--- src/rtl/ttc_cfg_sched9.sv ---
// APB master that programs the triple timer counter and services its interrupts.
// One APB transfer is outstanding at a time; configuration and status reads share the port.
module ttc_cfg_sched9 #(
  parameter logic [7:0]  CLK_CTRL_BASE = 8'h00,
  parameter logic [7:0]  CNT_CTRL_BASE = 8'h0C,
  parameter logic [7:0]  INTERVAL_BASE = 8'h24,
  parameter logic [7:0]  IRQ_STAT_BASE = 8'h54,
  parameter logic [7:0]  IRQ_EN_BASE   = 8'h60,
  parameter logic [31:0] CNT_CTRL_RUN  = 32'h0000_0002
) (
  input  logic        pclk9,
  input  logic        n_p_reset9,
  input  logic        cfg_start9,
  input  logic [2:0]  cfg_tmr_en9,
  input  logic [6:0]  cfg_clk_ctrl9,
  input  logic [47:0] cfg_interval9,
  input  logic [5:0]  cfg_irq_en9,
  output logic        cfg_busy9,
  output logic        cfg_done9,
  output logic        cfg_err9,
  input  logic [2:0]  ttc_irq9,
  output logic        irq_event9,
  output logic [1:0]  irq_id9,
  output logic [5:0]  irq_status9,
  output logic        m_psel9,
  output logic        m_penable9,
  output logic        m_pwrite9,
  output logic [7:0]  m_paddr9,
  output logic [31:0] m_pwdata9,
  input  logic [31:0] m_prdata9
);

  localparam int unsigned NTMR_W  = 3;
  localparam int unsigned CLK_W   = 7;
  localparam int unsigned IV_W    = 48;
  localparam int unsigned IEN_W   = 6;
  localparam int unsigned STAT_W  = 6;
  localparam int unsigned ADDR_W  = 8;
  localparam int unsigned DATA_W  = 32;

  localparam logic [2:0] ST_IDLE       = 3'd0;
  localparam logic [2:0] ST_CFG_SETUP  = 3'd1;
  localparam logic [2:0] ST_CFG_ACCESS = 3'd2;
  localparam logic [2:0] ST_IRQ_SETUP  = 3'd3;
  localparam logic [2:0] ST_IRQ_ACCESS = 3'd4;
  localparam logic [2:0] ST_IRQ_SETTLE = 3'd5;

  logic [2:0]        state, state_d;
  logic [1:0]        tmr, tmr_d;
  logic [1:0]        step, step_d;
  logic [NTMR_W-1:0] cap_mask, cap_mask_d;
  logic [CLK_W-1:0]  cap_clk, cap_clk_d;
  logic [IV_W-1:0]   cap_iv, cap_iv_d;
  logic [IEN_W-1:0]  cap_ien, cap_ien_d;

  logic              busy_d, done_d, err_d, irq_event_d;
  logic [1:0]        irq_id_d;
  logic [STAT_W-1:0] irq_status_d;
  logic              psel_d, penable_d, pwrite_d;
  logic [ADDR_W-1:0] paddr_d;
  logic [DATA_W-1:0] pwdata_d;
  logic [2:0]        pick;

  // Only the low status bits are reported upstream.
  logic prdata_unused;
  assign prdata_unused = ^m_prdata9[DATA_W-1:STAT_W];

  // Lowest set bit of mask at or above index 'from'; result is {found, index}.
  function automatic logic [2:0] first_from(input logic [2:0] mask, input logic [1:0] from);
    logic [2:0] r;
    r = 3'b000;
    for (int i = 2; i >= 0; i--) begin
      if (mask[i] && (2'(i) >= from)) r = {1'b1, 2'(i)};
    end
    return r;
  endfunction

  // Register address for write 'st' of timer 't'.
  function automatic logic [7:0] beat_addr(input logic [1:0] t, input logic [1:0] st);
    logic [7:0] base;
    case (st)
      2'd0:    base = CLK_CTRL_BASE;
      2'd1:    base = INTERVAL_BASE;
      2'd2:    base = IRQ_EN_BASE;
      default: base = CNT_CTRL_BASE;
    endcase
    return 8'(base + 8'({t, 2'b00}));
  endfunction

  // Write data for write 'st' of timer 't' from the captured configuration.
  function automatic logic [31:0] beat_data(input logic [1:0] t, input logic [1:0] st,
                                            input logic [6:0] clk_v, input logic [47:0] iv,
                                            input logic [5:0] ien);
    logic [15:0] iv_t;
    case (t)
      2'd0:    iv_t = iv[15:0];
      2'd1:    iv_t = iv[31:16];
      default: iv_t = iv[47:32];
    endcase
    case (st)
      2'd0:    return {25'b0, clk_v};
      2'd1:    return {16'b0, iv_t};
      2'd2:    return {26'b0, ien};
      default: return CNT_CTRL_RUN;
    endcase
  endfunction

  // Next-state and next-output logic; every output is registered from these.
  always_comb begin
    state_d      = state;
    tmr_d        = tmr;
    step_d       = step;
    cap_mask_d   = cap_mask;
    cap_clk_d    = cap_clk;
    cap_iv_d     = cap_iv;
    cap_ien_d    = cap_ien;
    done_d       = 1'b0;
    err_d        = 1'b0;
    irq_event_d  = 1'b0;
    irq_id_d     = irq_id9;
    irq_status_d = irq_status9;
    psel_d       = 1'b0;
    penable_d    = 1'b0;
    pwrite_d     = 1'b0;
    paddr_d      = '0;
    pwdata_d     = '0;
    pick         = 3'b000;

    if (cfg_start9 && (state != ST_IDLE)) err_d = 1'b1;

    case (state)
      ST_IDLE: begin
        if (cfg_start9) begin
          cap_mask_d = cfg_tmr_en9;
          cap_clk_d  = cfg_clk_ctrl9;
          cap_iv_d   = cfg_interval9;
          cap_ien_d  = cfg_irq_en9;
          pick       = first_from(cfg_tmr_en9, 2'd0);
          if (pick[2]) begin
            tmr_d   = pick[1:0];
            step_d  = 2'd0;
            state_d = ST_CFG_SETUP;
          end else begin
            done_d = 1'b1;
          end
        end else if (|ttc_irq9) begin
          pick    = first_from(ttc_irq9, 2'd0);
          tmr_d   = pick[1:0];
          state_d = ST_IRQ_SETUP;
        end
      end
      ST_CFG_SETUP: state_d = ST_CFG_ACCESS;
      ST_CFG_ACCESS: begin
        if (step == 2'd3) begin
          pick = first_from(cap_mask, 2'(tmr + 2'd1));
          if (pick[2]) begin
            tmr_d   = pick[1:0];
            step_d  = 2'd0;
            state_d = ST_CFG_SETUP;
          end else begin
            done_d  = 1'b1;
            state_d = ST_IDLE;
          end
        end else begin
          step_d  = 2'(step + 2'd1);
          state_d = ST_CFG_SETUP;
        end
      end
      ST_IRQ_SETUP: state_d = ST_IRQ_ACCESS;
      ST_IRQ_ACCESS: begin
        irq_event_d  = 1'b1;
        irq_id_d     = 2'(tmr + 2'd1);
        irq_status_d = m_prdata9[STAT_W-1:0];
        state_d      = ST_IRQ_SETTLE;
      end
      ST_IRQ_SETTLE: state_d = ST_IDLE;
      default:       state_d = ST_IDLE;
    endcase

    // Bus phase follows the state being entered so it lines up with the state register.
    case (state_d)
      ST_CFG_SETUP: begin
        psel_d   = 1'b1;
        pwrite_d = 1'b1;
        paddr_d  = beat_addr(tmr_d, step_d);
        pwdata_d = beat_data(tmr_d, step_d, cap_clk_d, cap_iv_d, cap_ien_d);
      end
      ST_CFG_ACCESS: begin
        psel_d    = 1'b1;
        penable_d = 1'b1;
        pwrite_d  = 1'b1;
        paddr_d   = m_paddr9;
        pwdata_d  = m_pwdata9;
      end
      ST_IRQ_SETUP: begin
        psel_d  = 1'b1;
        paddr_d = 8'(IRQ_STAT_BASE + 8'({tmr_d, 2'b00}));
      end
      ST_IRQ_ACCESS: begin
        psel_d    = 1'b1;
        penable_d = 1'b1;
        paddr_d   = m_paddr9;
      end
      default: ;
    endcase

    busy_d = (state_d == ST_CFG_SETUP) || (state_d == ST_CFG_ACCESS);
  end

  // State, captured configuration and registered outputs.
  always_ff @(posedge pclk9 or negedge n_p_reset9) begin
    if (!n_p_reset9) begin
      state       <= ST_IDLE;
      tmr         <= '0;
      step        <= '0;
      cap_mask    <= '0;
      cap_clk     <= '0;
      cap_iv      <= '0;
      cap_ien     <= '0;
      cfg_busy9   <= 1'b0;
      cfg_done9   <= 1'b0;
      cfg_err9    <= 1'b0;
      irq_event9  <= 1'b0;
      irq_id9     <= '0;
      irq_status9 <= '0;
      m_psel9     <= 1'b0;
      m_penable9  <= 1'b0;
      m_pwrite9   <= 1'b0;
      m_paddr9    <= '0;
      m_pwdata9   <= '0;
    end else begin
      state       <= state_d;
      tmr         <= tmr_d;
      step        <= step_d;
      cap_mask    <= cap_mask_d;
      cap_clk     <= cap_clk_d;
      cap_iv      <= cap_iv_d;
      cap_ien     <= cap_ien_d;
      cfg_busy9   <= busy_d;
      cfg_done9   <= done_d;
      cfg_err9    <= err_d;
      irq_event9  <= irq_event_d;
      irq_id9     <= irq_id_d;
      irq_status9 <= irq_status_d;
      m_psel9     <= psel_d;
      m_penable9  <= penable_d;
      m_pwrite9   <= pwrite_d;
      m_paddr9    <= paddr_d;
      m_pwdata9   <= pwdata_d;
    end
  end

endmodule
--- config.mk ---
export PLATFORM = asap7
export DESIGN_NAME = ttc_cfg_sched9
export DESIGN_NICKNAME = d
export VERILOG_FILES = /design/src/rtl/ttc_cfg_sched9.sv
export SDC_FILE = /design/constraint.sdc
export NUM_CORES = 1
export LEC_CHECK = 0
export BUFFER_PORTS_ARGS = -buffer_cell BUFx2_ASAP7_75t_R
export CAP_MARGIN = 30
export CORE_ASPECT_RATIO = 1.2
export CORE_MARGIN = 1
export CORE_UTILIZATION = 40
export CORNER = TC
export CTS_BUF_LIST = BUFx8_ASAP7_75t_R
export CTS_CLUSTER_SIZE = 10
export DETAILED_ROUTE_END_ITERATION = 7
export GPL_ROUTABILITY_DRIVEN = 0
export PLACE_DENSITY = 0.66
export SYNTH_ARGS = -nofsm -noshare
export SYNTH_HDL_FRONTEND = slang
export SYNTH_SLANG_ARGS = --single-unit
export TNS_END_PERCENT = 20
--- constraint.sdc ---
# times in ps, capacitances in fF
create_clock -name pclk9 -period 321 [get_ports pclk9]
set_input_delay 16.05 -clock pclk9 [delete_from_list [all_inputs] [get_ports pclk9]]
set_output_delay 16.05 -clock pclk9 [all_outputs]
set_load 2 [all_outputs]
# Yosys cells after proc, flatten, opt, wreduce, memory -nomap -nowiden
# Index checks and enable logic that the tools add are counted.
[totals]
reg_bits = 126
elab_cells = 103
[op_classes]
n_addsub = 4
order_cmp = 3
eq_ne = 12
mux = 52
reduce_logical = 14
[ops]
columns = ["cell", "n"]
rows = [
  ["$mux 48", 2],
  ["$pmux 32 s2", 1],
  ["$pmux 16 s3", 1],
  ["$mux 3", 14],
  ["$pmux 16 s2", 1],
  ["$mux 2", 12],
  ["$pmux 8 s3", 1],
  ["$pmux 7 s3", 1],
  ["$pmux 3 s5", 1],
  ["$mux 7", 2],
  ["$eq 3x2->1 const B", 4],
  ["$mux 6", 2],
  ["$mux 1", 10],
  ["$add 7x4->8 const A", 1],
  ["$add 8x4->8", 1],
  ["$mux 8", 1],
  ["$pmux 2 s2", 2],
  ["$eq 3x1->1 const B", 2],
  ["$eq 3x3->1 const B", 2],
  ["$add 2x1->2 const B", 2],
  ["$eq 2x1->1 const B", 2],
  ["$eq 2x2->1 const B", 2],
  ["$ge 1x2->1 const A", 2],
  ["$logic_and 1x1->1", 4],
  ["10 further kinds", 12],
]

# Longest topological paths before layout
# Gate-level depths: netlist of run 1.
[depth]
depth_word = 16
depth_mapped = 12

# Worst setup path after synthesis of run 1
# OpenSTA, ideal clock, no wires.
[synth_timing]
kind = "register to register"
startpoint = "register cap_mask[1]"
endpoint = "register m_paddr9[3]"
t_arrival_ps = 341.4
required_time_ps = 302.0
path_slack_ps = -39.4
path_stages_with_launch = 11
n_path_buf = 1
synth_period_minus_slack_ps = 360.4
cell_sequence = "DFFASRHQNx1 > OA211x2 > AOI211x1 > AO21x1 > AND4x2 > INVx3 > BUFx6f > NAND2x1 > FAx1 > AND2x2 > OA31x2"
[synth_between]
word_cells_on_any_way = 27
cone_classes = "2 x add/sub; 6 x eq/ne; 16 x mux; 3 x reduce/logical"
[synth_lines]
columns = ["item", "line_no", "source"]
rows = [
  ["from (decl)", "51", "logic [NTMR_W-1:0] cap_mask, cap_mask_d;"],
  ["from (signal assigned)", "235", "cap_mask <= cap_mask_d;"],
  ["$logic_and 1x1->1 *", "73", "if (mask[i] && (2'(i) >= from)) r = {1'b1, 2'(i)};"],
  ["$mux 3 * (2 in a row)", "73", ""],
  ["$mux 3 *", "154", "if (step == 2'd3) begin"],
  ["$mux 3 *", "131", "case (state)"],
  ["$mux 2 *", "156", "if (pick[2]) begin"],
  ["$mux 2 *", "154", ""],
  ["$pmux 2 s2 *", "131", ""],
  ["via tmr_d[0]", "49", "logic [1:0] tmr, tmr_d;"],
  ["$add 8x4->8 or $add 7x4->8 (tied branches)", "87, 197", ""],
  ["$pmux 8 s3 *", "181", "case (state_d)"],
  ["to (signal assigned)", "248", "m_paddr9 <= paddr_d;"],
  ["to (decl)", "28", "output logic [7:0] m_paddr9,"],
]
# The timed path passes the listed nets; every way through them passes the cells marked *. The select of a mux whose other input is x is not followed.
# A chain may end at the register's enable or synchronous reset.

# Final worst setup path of run 1
[layout_timing]
startpoint = "register tmr[1]"
endpoint = "register m_pwdata9[3]"
[layout_between]
elab_chain_len = 15
word_cells_on_any_way = 34
cone_classes = "1 x add/sub; 3 x order compare; 5 x eq/ne; 20 x mux; 5 x reduce/logical"
[layout_rtl]
columns = ["item", "line_no", "source"]
rows = [
  ["from (decl)", "49", ""],
  ["from (signal assigned)", "233", "tmr <= tmr_d;"],
  ["$add 2x1->2", "155", "pick = first_from(cap_mask, 2'(tmr + 2'd1));"],
  ["$ge 2x2->1", "73", ""],
  ["$logic_and 1x1->1", "73", ""],
  ["$mux 3 (3 in a row)", "73", ""],
  ["$mux 3", "154", ""],
  ["$mux 3", "131", ""],
  ["$mux 2", "156", ""],
  ["$mux 2", "154", ""],
  ["$pmux 2 s2", "131", ""],
  ["$eq 2x1->1 or $logic_not 2->1 (tied branches)", "95", "case (t)"],
  ["$pmux 16 s2", "95", ""],
  ["$pmux 16 s3", "100", "case (st)"],
  ["$pmux 32 s2", "181", ""],
  ["to (signal assigned)", "249", "m_pwdata9 <= pwdata_d;"],
  ["to (decl)", "29", "output logic [31:0] m_pwdata9,"],
]
# Parallel ways exist; a longest one is shown, timed or not. The select of a mux whose other input is x is not followed.

==> results of run 1 <==
==> kinds of logic after synthesis <==
| group | count (synthesis) | share of synthesized area |
|---|---|---|
| and+or+nand+nor | 163 | 0.1888 |
| other | 2 | 0.001109 |
| adders and majority gates | 1 | 0.002587 |
| DFF | 106 | 0.5092 |
| xor gates and xnor gates | 2 | 0.004250 |
| buffers and inverters | 107 | 0.08869 |
| AOI/OAI and AO/OA | 152 | 0.2053 |
==> where the power goes <==
part           switching (mW)  total, mW  internal (mW)
registers              0.0783      0.728          0.650
logic                   0.588       1.28          0.688
clock network           0.131      0.243          0.113
==> stage by stage <==
stage          setup WS [ps]  hold slack, ps  setup TNS [ps]
2_1_floorplan         -32.41          -5.113          -96.18
3_3_place_gp          -25.98           35.86          -326.9
3_5_place_dp          -26.09           34.40          -349.2
4_1_cts               -24.01        0.002678          -337.1
5_1_grt               -33.32         0.02787          -488.0
6_report              -27.93          0.9952          -336.1
==> placed cells by master (no fill, tap or decap), types with 3 or more instances in the layout <==
master | synthesis | layout
OA22x2 | 5 | 5
OA211x2 | 8 | 8
NOR2x1 | 11 | 11
AO21x1 | 45 | 44
AND2x2 | 33 | 31
BUFx6f | 7 | 8
AND2x4 | 1 | 3
AND4x1 | 3 | 3
OR3x1 | 22 | 22
INVx1 | 52 | 51
TIEHIx1 | 1 | 106
NAND2x1 | 57 | 55
OA21x2 | 67 | 67
DFFASRHQNx1 | 106 | 106
AO32x1 | 12 | 12
AND5x1 | 6 | 5
INVx3 | 1 | 3
BUFx8 | 0 | 10
BUFx12f | 0 | 4
INVx2 | 3 | 3
BUFx2 | 32 | 223
OR2x2 | 14 | 13
BUFx3 | 9 | 47
OAI21x1 | 3 | 3
AND3x1 | 7 | 7
AO221x1 | 6 | 6
TIELOx1 | 1 | 19
NAND2x2 | 2 | 4
==> worst max path at each step <==
stage / to / cells past startpoint / startpoint / slack [ps]
final: m_pwdata9[3] / 10 / tmr[1] / -28
after global routing: m_pwdata9[3] / 10 / tmr[1] / -33
after CTS: m_pwdata9[6] / 10 / tmr[1] / -24
after detailed placement: m_pwdata9[2] / 8 / tmr[0] / -26
after global placement: m_pwdata9[0] / 8 / tmr[0] / -26
after floorplan: m_paddr9[3] / 11 / state[2] / -32
==> layout make-up <==
type                       instances  area, µm²
timing repair buffer             283      22.79
tie                              125      5.468
tap                              112      3.266
clock buffer                      10      1.750
fill                             953      83.85
inverter                          57      2.683
clock inverter                     4     0.5540
multi-input combinational        318      32.15
sequential                       106      40.18
==> worst register-to-register path: stages (launching register included) <==
cell,delay (ps)
DFFASRHQNx1,79
XOR2x1,36
OR2x2,30
OR3x2,36
AND4x2,24
INVx3,13
BUFx12f,21
BUFx12f,18
AND4x1,33
AO211x2,23
AO21x1,18
==> repair_timing <==
action	in CTS	in global routing
cloned	0	0
setup buffers	9	0
gates resized for setup	10	6
pin swaps	19	9
hold endpoints to repair	107	7
endpoints found under the setup margin	18	20
hold buffers	106	7
==> flip-flops by register name, summed over array words and instances (netlist names) <==
signal       cells
cap_ien          6
tmr              2
m_paddr9         5
irq_status9      6
m_pwdata9       16
cap_mask         3
cfg_err9         1
irq_id9          2
cfg_done9        1
m_psel9          1
cap_clk          7
m_penable9       1
step             2
state            3
cap_iv          48
irq_event9       1
cfg_busy9        1
==> routing by layer <==
layer | up-vias | share of wire
M1 | 2368 | -
M2 | 3488 | 0.36
M3 | 360 | 0.53
M4 | 87 | 0.070
M5 | 0 | 0.042
M6 | 0 | 0
M7 | - | 0
==> metrics.cfg, run 1 <==
[worst_setup_path]
path_common_cell=BUFx12f
reg2reg_to=m_pwdata9[3]
r2r_slack_ps=-28
cp.required_ps=359
crit_slowest_cell=DFFASRHQNx1
cp_top_family=simple AND/OR/NAND/NOR gates
critical_path.max_fanout=8
cp_num_buf_inv=3
crit_chain=XOR2x1 > OR2x2 > OR3x2 > AND4x2 > INVx3 > BUFx12f > BUFx12f > AND4x1 > AO211x2 > AO21x1
worstPathArrival_ps=387
criticalPathCategory=flip-flop to flip-flop
crit_path_end_kind=flip-flop
reg2regPathDepth=10
start_kind=flip-flop
reg2reg_from=tmr[1]
max_stage_delay_ps=79

[global_route]
grt_pass1_wl_um=2952
grt_max_degree=43
grt.busiest_layer=M3
grt_pass1_vias=6133
gr-usage-all-layers=0.08859
grt_util_m2=0.1863
grt_use_m4=0.02082
grtUsagem3=0.1944
grt-ovfl-total=0

[yosys]
syn_area_um2=78.91
yosysTopAreaCell=DFFASRHQNx1
synthTopCellsByCount=DFFASRHQNx1 (106), OA21x2 (67), NAND2x1 (57)
syn_avg_cell_area_um2=0.1480
yosysTopAreaCellShare=0.5092
ys.flop_type=DFFASRHQNx1
netlist_instances=533
ys.warnings.count=1
ys_seq_area_frac=0.5092
synth_seq_cells=106
async_flop_share=1.000
synth.top_cells.by_area=DFFASRHQNx1 (51%), OA21x2 (8.7%), NAND2x1 (6.3%)
ys_types=40
synth.most_common_cell=DFFASRHQNx1

[timing]
rsz0062_at_grt=true
slew_headroom=0.4274
clock.fmax_ghz=2.866
skew_ps=3.805
setup_violations=17
slew_viol_final=0
hold_violations=0
post-route-worst-setup-slack_ps=-27.93
min_period_ps=348.9
worstMarginPinSlew_ps=183.2
layout_worst_path_cycle_share=1.087

[clock_network]
clockBufferDepth=2
cts.sinks=106
cts_buffers=9
tritoncts=built
cts_root_buf=BUFx8
clkTransAtPathRegs_ps=20
htreeDepth=3
clk_latency_ps=56

[cells_and_area]
drive_above_1_share=0.4928
final_cells=1015
antenna_cells=0
syn_to_final_growth_pct=37.93
design_area_um2=108.8
fin_util=0.5648
fin_nets=1003

[power]
p_total_mw=2.248
ir_drop_v=0.005653
p_per_area_nw_per_um2=20650
leakage_nw=80.41

[floorplan]
rows=56
initial_utilization=0.4095
ioPinCount=157
die_y_um=17.39
dieWidth_um=14.82
core_area_um2=192.7
die_area_um2=257.7

[detailed_routing]
first_pass_iters=4
vias_per_cell=6.210
wl_m4_um=130
drt_iter0_markers=153
wl_m3_um=981
drc=0
wl_um=1850
ant_nets=0
wl_m2_um=660
vias=6303
drt-wirelength-per-cell_um=1.823

[place]
port_buffers=111
hpwl_um=1370
placed_cells=879
placed_cell_area_um2=96.37

[outcome]
status=finished with violations
violations=negative setup slack

[run]
maxCapViolations=0

[min_path]
hold-path-endpoint=cap_iv[2]
holdCritPathClass=input pin to flip-flop
min_from=cfg_interval9[2]
hold_depth=3

Note: power is estimated with default switching activity, not from simulation.
==> run 2: changes to the inputs <==
- PLACE_DENSITY: 0.66 -> unset
- clock period: 321 -> 350 ps (I/O delays scaled with it)
==> metrics.cfg, run 2 (synthesis gave the netlist of run 1 again) <==
[min_path]
min_from=cfg_interval9[20]
hold-path-endpoint=cap_iv[20]
hold_depth=3  ; unchanged
holdCritPathClass=input pin to flip-flop

[cells_and_area]
nFillCells=1024  ; +7.5%
drive_above_1_share=0.4731  ; -0.01966
layout_commonest_cell=BUFx2
syn_to_final_growth_pct=34.02
fin_nets=973  ; -3.0%
largest_reg_flops=48  ; unchanged
fin_util=0.5488  ; -0.01604
antenna_cells=0  ; unchanged
final_cells=987  ; -2.8%
layout_common_cells=BUFx2 (216), DFFASRHQNx1 (106), TIEHIx1 (106)
regMostFlops=cap_iv
reg_top3=cap_iv (48), m_pwdata9 (16), cap_clk (7)

[detailed_routing]
ant_nets=0  ; unchanged
first_pass_iters=4  ; unchanged
wl_um=1790  ; -3.2%
drt-wirelength-per-cell_um=1.814  ; -0.50%
vias_per_cell=6.199  ; -0.18%
drc=0  ; unchanged
drt_iter0_markers=110  ; -28%
vias=6118  ; -2.9%

[timing]
hold_violations=0  ; unchanged
fin_hold_ws_ps=1.401  ; +0.4061 ps
post-route-worst-setup-slack_ps=0.3693  ; +28.30 ps
slew_headroom=0.6004  ; +0.1730
worstMarginPinSlew_ps=127.9  ; -55.37 ps
rsz0062_at_grt=true
layout_worst_path_cycle_share=0.9989  ; -0.08807
min_period_ps=349.6  ; +0.6994 ps
slew_viol_final=0  ; unchanged
setup_violations=0  ; -17
skew_ps=3.799  ; -0.005800 ps
clock.fmax_ghz=2.860  ; -0.20%

[power]
ir_drop_v=0.004282  ; -24%
leakage_nw=75.68  ; -5.9%
p_per_area_nw_per_um2=18820  ; -8.9%

[worst_setup_path]
worstPathArrival_ps=388  ; about the same
cp.required_ps=388  ; +30 ps
r2r_slack_ps=0.4  ; +28 ps
max_stage_delay_ps=82  ; +3 ps
critical_path.max_fanout=6  ; -2
crit_path_end_kind=flip-flop
reg2regPathDepth=9  ; -1
crit_chain=OA211x2 > AOI211x1 > AO21x2 > AND4x2 > INVx4 > NAND2x2 > FAx1 > AND2x2 > OA31x2
cp_top_family=compound AO/OA/AOI/OAI gates
crit_slowest_cell=DFFASRHQNx1
cp_num_buf_inv=1  ; -2
reg2reg_from=tmr[1]
start_kind=flip-flop
criticalPathCategory=flip-flop to flip-flop
reg2reg_to=m_paddr9[3]

[floorplan]
dieWidth_um=14.82  ; unchanged
core_area_um2=192.7  ; unchanged
die_area_um2=257.7  ; unchanged
die_y_um=17.39  ; unchanged
ioPinCount=157  ; unchanged
rows=56  ; unchanged
initial_utilization=0.4095  ; unchanged

[global_route]
gr-usage-all-layers=0.08460  ; -0.003998
grt_pass1_vias=5846  ; -4.7%
grt-ovfl-total=0  ; unchanged
grt_pass1_wl_um=2814  ; -4.7%
grt_max_degree=52  ; +21%

[clock_network]
cts.sinks=106  ; unchanged
tritoncts=built
clk_latency_ps=56  ; about the same
cts_root_buf=BUFx8
cts_buffers=9  ; unchanged
clockBufferDepth=2  ; unchanged
clkTransAtPathRegs_ps=20  ; about the same
htreeDepth=3  ; unchanged

[place]
placed_cells=859  ; -2.3%
hpwl_um=1312  ; -4.2%
port_buffers=111  ; unchanged
place_ws_ps=1.755  ; +27.84 ps

[outcome]
status=complete, no violations

[run]
maxCapViolations=0  ; unchanged

==> run 2: cell types whose count changed in the layout (fill, tap and decap cells not counted), moves of 2 or more <==
| cell | change |
|---|---|
| BUFx2 | -7 |
| AND2x4 | -2 |
| AND2x2 | +2 |
| INVx4 | +2 |
| BUFx12f | -2 |
| INVx3 | -2 |
| BUFx6f | +2 |
| BUFx3 | -22 |
==> run 2: worst max-delay path by stage <==
stage,from,endpoint,slack [ps],depth (start not counted)
floorplan,state[2],m_paddr9[3],-3,11
global placement,tmr[1],m_paddr9[3],4,9
detailed placement,state[2],m_pwdata9[13],2,10
CTS,tmr[1],m_paddr9[3],0.03,9
global route,tmr[1],m_paddr9[3],-8,9
finish,tmr[1],m_paddr9[3],0.4,9
==> run 2: stage by stage <==
step / cell area, µm² / setup TNS (ps) / power (mW)
global placement: 94.68 / 0 / 1.717
detailed placement: 94.68 / 0 / 1.726
floorplan: 84.36 / -3.416 / 1.529
CTS: 104.2 / 0 / 1.981
global route: 105.7 / -33.49 / 2.062
finish: 105.7 / 0 / 1.990
==> run 2: layout make-up <==
type,count,area [µm²],share of cell area
sequential,106,40.18,0.3800
clock inverter,6,0.8165,0.007721
tie,125,5.468,0.05170
inverter,57,2.639,0.02496
tap,112,3.266,0.03088
timing repair buffer,253,19.92,0.1883
multi-input combinational,318,31.71,0.2999
clock buffer,10,1.750,0.01654
==> run 2: repair_timing <==
action,CTS,global route
resized for setup,0,3
hold endpoints to repair,94,20
setup endpoints to repair,0,14
hold buffers,96,9
setup buffers,0,6
==> run 2: metal layers <==
layer  up-vias  share of wire  track usage  wire length (µm)
M7           -              0            0                 0
M6           0              0            0                 0
M5           0          0.045      0.03165                81
M4          82          0.075      0.01976               135
M3         368           0.51       0.1819               919
M2        3358           0.37       0.1792               654
M1        2310              -            -                 -
==> run 2: power by group <==
| part | internal (mW) | switching, mW |
|---|---|---|
| Sequential | 0.596 | 0.0715 |
| Combinational | 0.572 | 0.510 |
| Clock | 0.108 | 0.133 |
==> run 2: tightest hold or removal path: stages <==
cell and delay, ps:
BUFx2 15, BUFx2 17, OA21x2 24
==> run 3: changes to the inputs <==
- HOLD_SLACK_MARGIN: unset -> 10.0
==> metrics.cfg, run 3 (synthesis gave the netlist of run 1 again) <==
[power]
sw_frac_of_total=0.3589  ; about the same
combPwrFrac=0.546  ; +0.002
p_total_mw=1.995  ; +0.26%
seqPwrFrac=0.334  ; about the same
intPower_mw=1.279  ; +0.28%
p_clk_frac=0.120  ; about the same
p_per_area_nw_per_um2=18480  ; -1.8%
leakage_nw=77.76  ; +2.8%
ir_drop_v=0.004400  ; +2.8%
switching_power_uw=716.0  ; +0.22%

[worst_setup_path]
start_kind=flip-flop
r2r_slack_ps=1  ; about the same
critical_path.max_fanout=6  ; unchanged
criticalPathCategory=flip-flop to flip-flop
reg2reg_to=m_paddr9[3]
worstPathArrival_ps=387  ; about the same
crit_path_end_kind=flip-flop
reg2regPathDepth=9  ; unchanged
cp.required_ps=388  ; about the same
reg2reg_from=tmr[1]

[detailed_routing]
drt_iter0_markers=95  ; -14%
first_pass_iters=4  ; unchanged
drc=0  ; unchanged
ant_nets=0  ; unchanged
vias_per_cell=6.062  ; -2.2%
drt-wirelength-per-cell_um=1.776  ; -2.1%
vias=6159  ; +0.67%
wl_um=1804  ; +0.78%

[min_path]
holdCritPathClass=input pin to async pin

[clock_network]
clkTransAtPathRegs_ps=20  ; about the same
cts.sinks=106  ; unchanged
tritoncts=built
clk_latency_ps=56  ; about the same
htreeDepth=3  ; unchanged
clockBufferDepth=2  ; unchanged
cts_root_buf=BUFx8
cts_buffers=9  ; unchanged

[cells_and_area]
regMostFlops=cap_iv
layout_commonest_cell=BUFx2
syn_to_final_growth_pct=36.81
reg_top3=cap_iv (48), m_pwdata9 (16), cap_clk (7)
layout_common_cells=BUFx2 (247), DFFASRHQNx1 (106), TIEHIx1 (106)
nFillCells=1028  ; +0.39%
design_area_um2=108.0  ; +2.1%
largest_reg_flops=48  ; unchanged
drive_above_1_share=0.4900  ; +0.01690
antenna_cells=0  ; unchanged
fin_nets=1002  ; +3.0%

[place]
placed_cell_area_um2=94.68  ; unchanged
port_buffers=111  ; unchanged
hpwl_um=1312  ; unchanged

[floorplan]
die_y_um=17.39  ; unchanged
dieWidth_um=14.82  ; unchanged
rows=56  ; unchanged
die_area_um2=257.7  ; unchanged
core_area_um2=192.7  ; unchanged
ioPinCount=157  ; unchanged
initial_utilization=0.4095  ; unchanged

[timing]
slew_viol_final=0  ; unchanged
clock.fmax_ghz=2.869  ; +0.32%
fin_hold_ws_ps=9.102  ; +7.700 ps
slew_headroom=0.5932  ; -0.007252
worstMarginPinSlew_ps=130.2  ; +2.320 ps
hold_violations=0  ; unchanged
setup_violations=0  ; unchanged
skew_ps=3.356  ; -0.4433 ps
rsz0062_at_grt=true
layout_worst_path_cycle_share=0.9958  ; -0.003183
min_period_ps=348.5  ; -1.114 ps

[run]
maxCapViolations=0  ; unchanged

[outcome]
status=complete, no violations

[global_route]
grt-ovfl-total=0  ; unchanged
grt_max_degree=52  ; unchanged
grt_pass1_wl_um=2881  ; +2.4%
grt_pass1_vias=6040  ; +3.3%
gr-usage-all-layers=0.08604  ; +0.001448

==> run 3: changes by cell type in the layout (fill, tap and decap cells not counted) <==
cell	delta
BUFx3	-2
BUFx2	+31
BUFx12f	+1
BUFx6f	-1
==> run 3: power by group through the flow <==
stage	combinational, mW	sequential, mW	clock, mW
after floorplan	0.858	0.671	0
after global placement	1.04	0.677	0
after detailed placement	1.05	0.678	0
after CTS	1.08	0.668	0.244
after global routing	1.14	0.674	0.255
final	1.09	0.667	0.240
==> run 3: worst max-delay path, cell delays in order (launching register included) <==
cell and delay, ps:
DFFASRHQNx1 82, OA211x2 43, AOI211x1 21, AO21x2 26, AND4x2 41, INVx4 15, NAND2x2 14, FAx1 36
AND2x2 25, OA31x2 25
==> run 3: through the flow <==
step                utilization  setup WS [ps]  std cells  setup TNS, ps
finish                   0.5602          1.483       1016              0
global route             0.5602         -7.723       1016         -32.06
CTS                      0.5565        0.03123       1012              0
detailed placement       0.4914          1.755        859              0
global placement         0.4914          3.850        859              0
floorplan                     -         -3.416        656         -3.416
==> run 3: layout make-up <==
class,count,area [µm²],share of cell area
multi-input cells,318,31.71,0.2938
inverters,57,2.639,0.02445
clock buffers,10,1.750,0.01621
repair buffers,282,22.12,0.2049
well taps,112,3.266,0.03025
clock inverters,6,0.8165,0.007564
flip-flops and latches,106,40.18,0.3722
tie cells,125,5.468,0.05065
==> run 3: how the worst max path moves through the flow <==
stage	end	startpoint	slack, ps
finish	m_paddr9[3]	tmr[1]	1
global route	m_paddr9[3]	tmr[1]	-8
CTS	m_paddr9[3]	tmr[1]	0.03
detailed placement	m_pwdata9[13]	state[2]	2
global placement	m_paddr9[3]	tmr[1]	4
floorplan	m_paddr9[3]	state[2]	-3
==> run 3: layer usage <==
layer  GRT usage  wire length (µm)
M5       0.03070                77
M7             0                 0
M3        0.1870               944
M6             0                 0
M2        0.1811               649
M4       0.02007               133
==> run 3: repair_timing <==
item / CTS / global route
setup buffers: 0 / 4
endpoints found under the hold margin: 96 / 0
hold buffers: 137 / 0
setup endpoints to repair: 0 / 14
gates resized for setup: 0 / 4
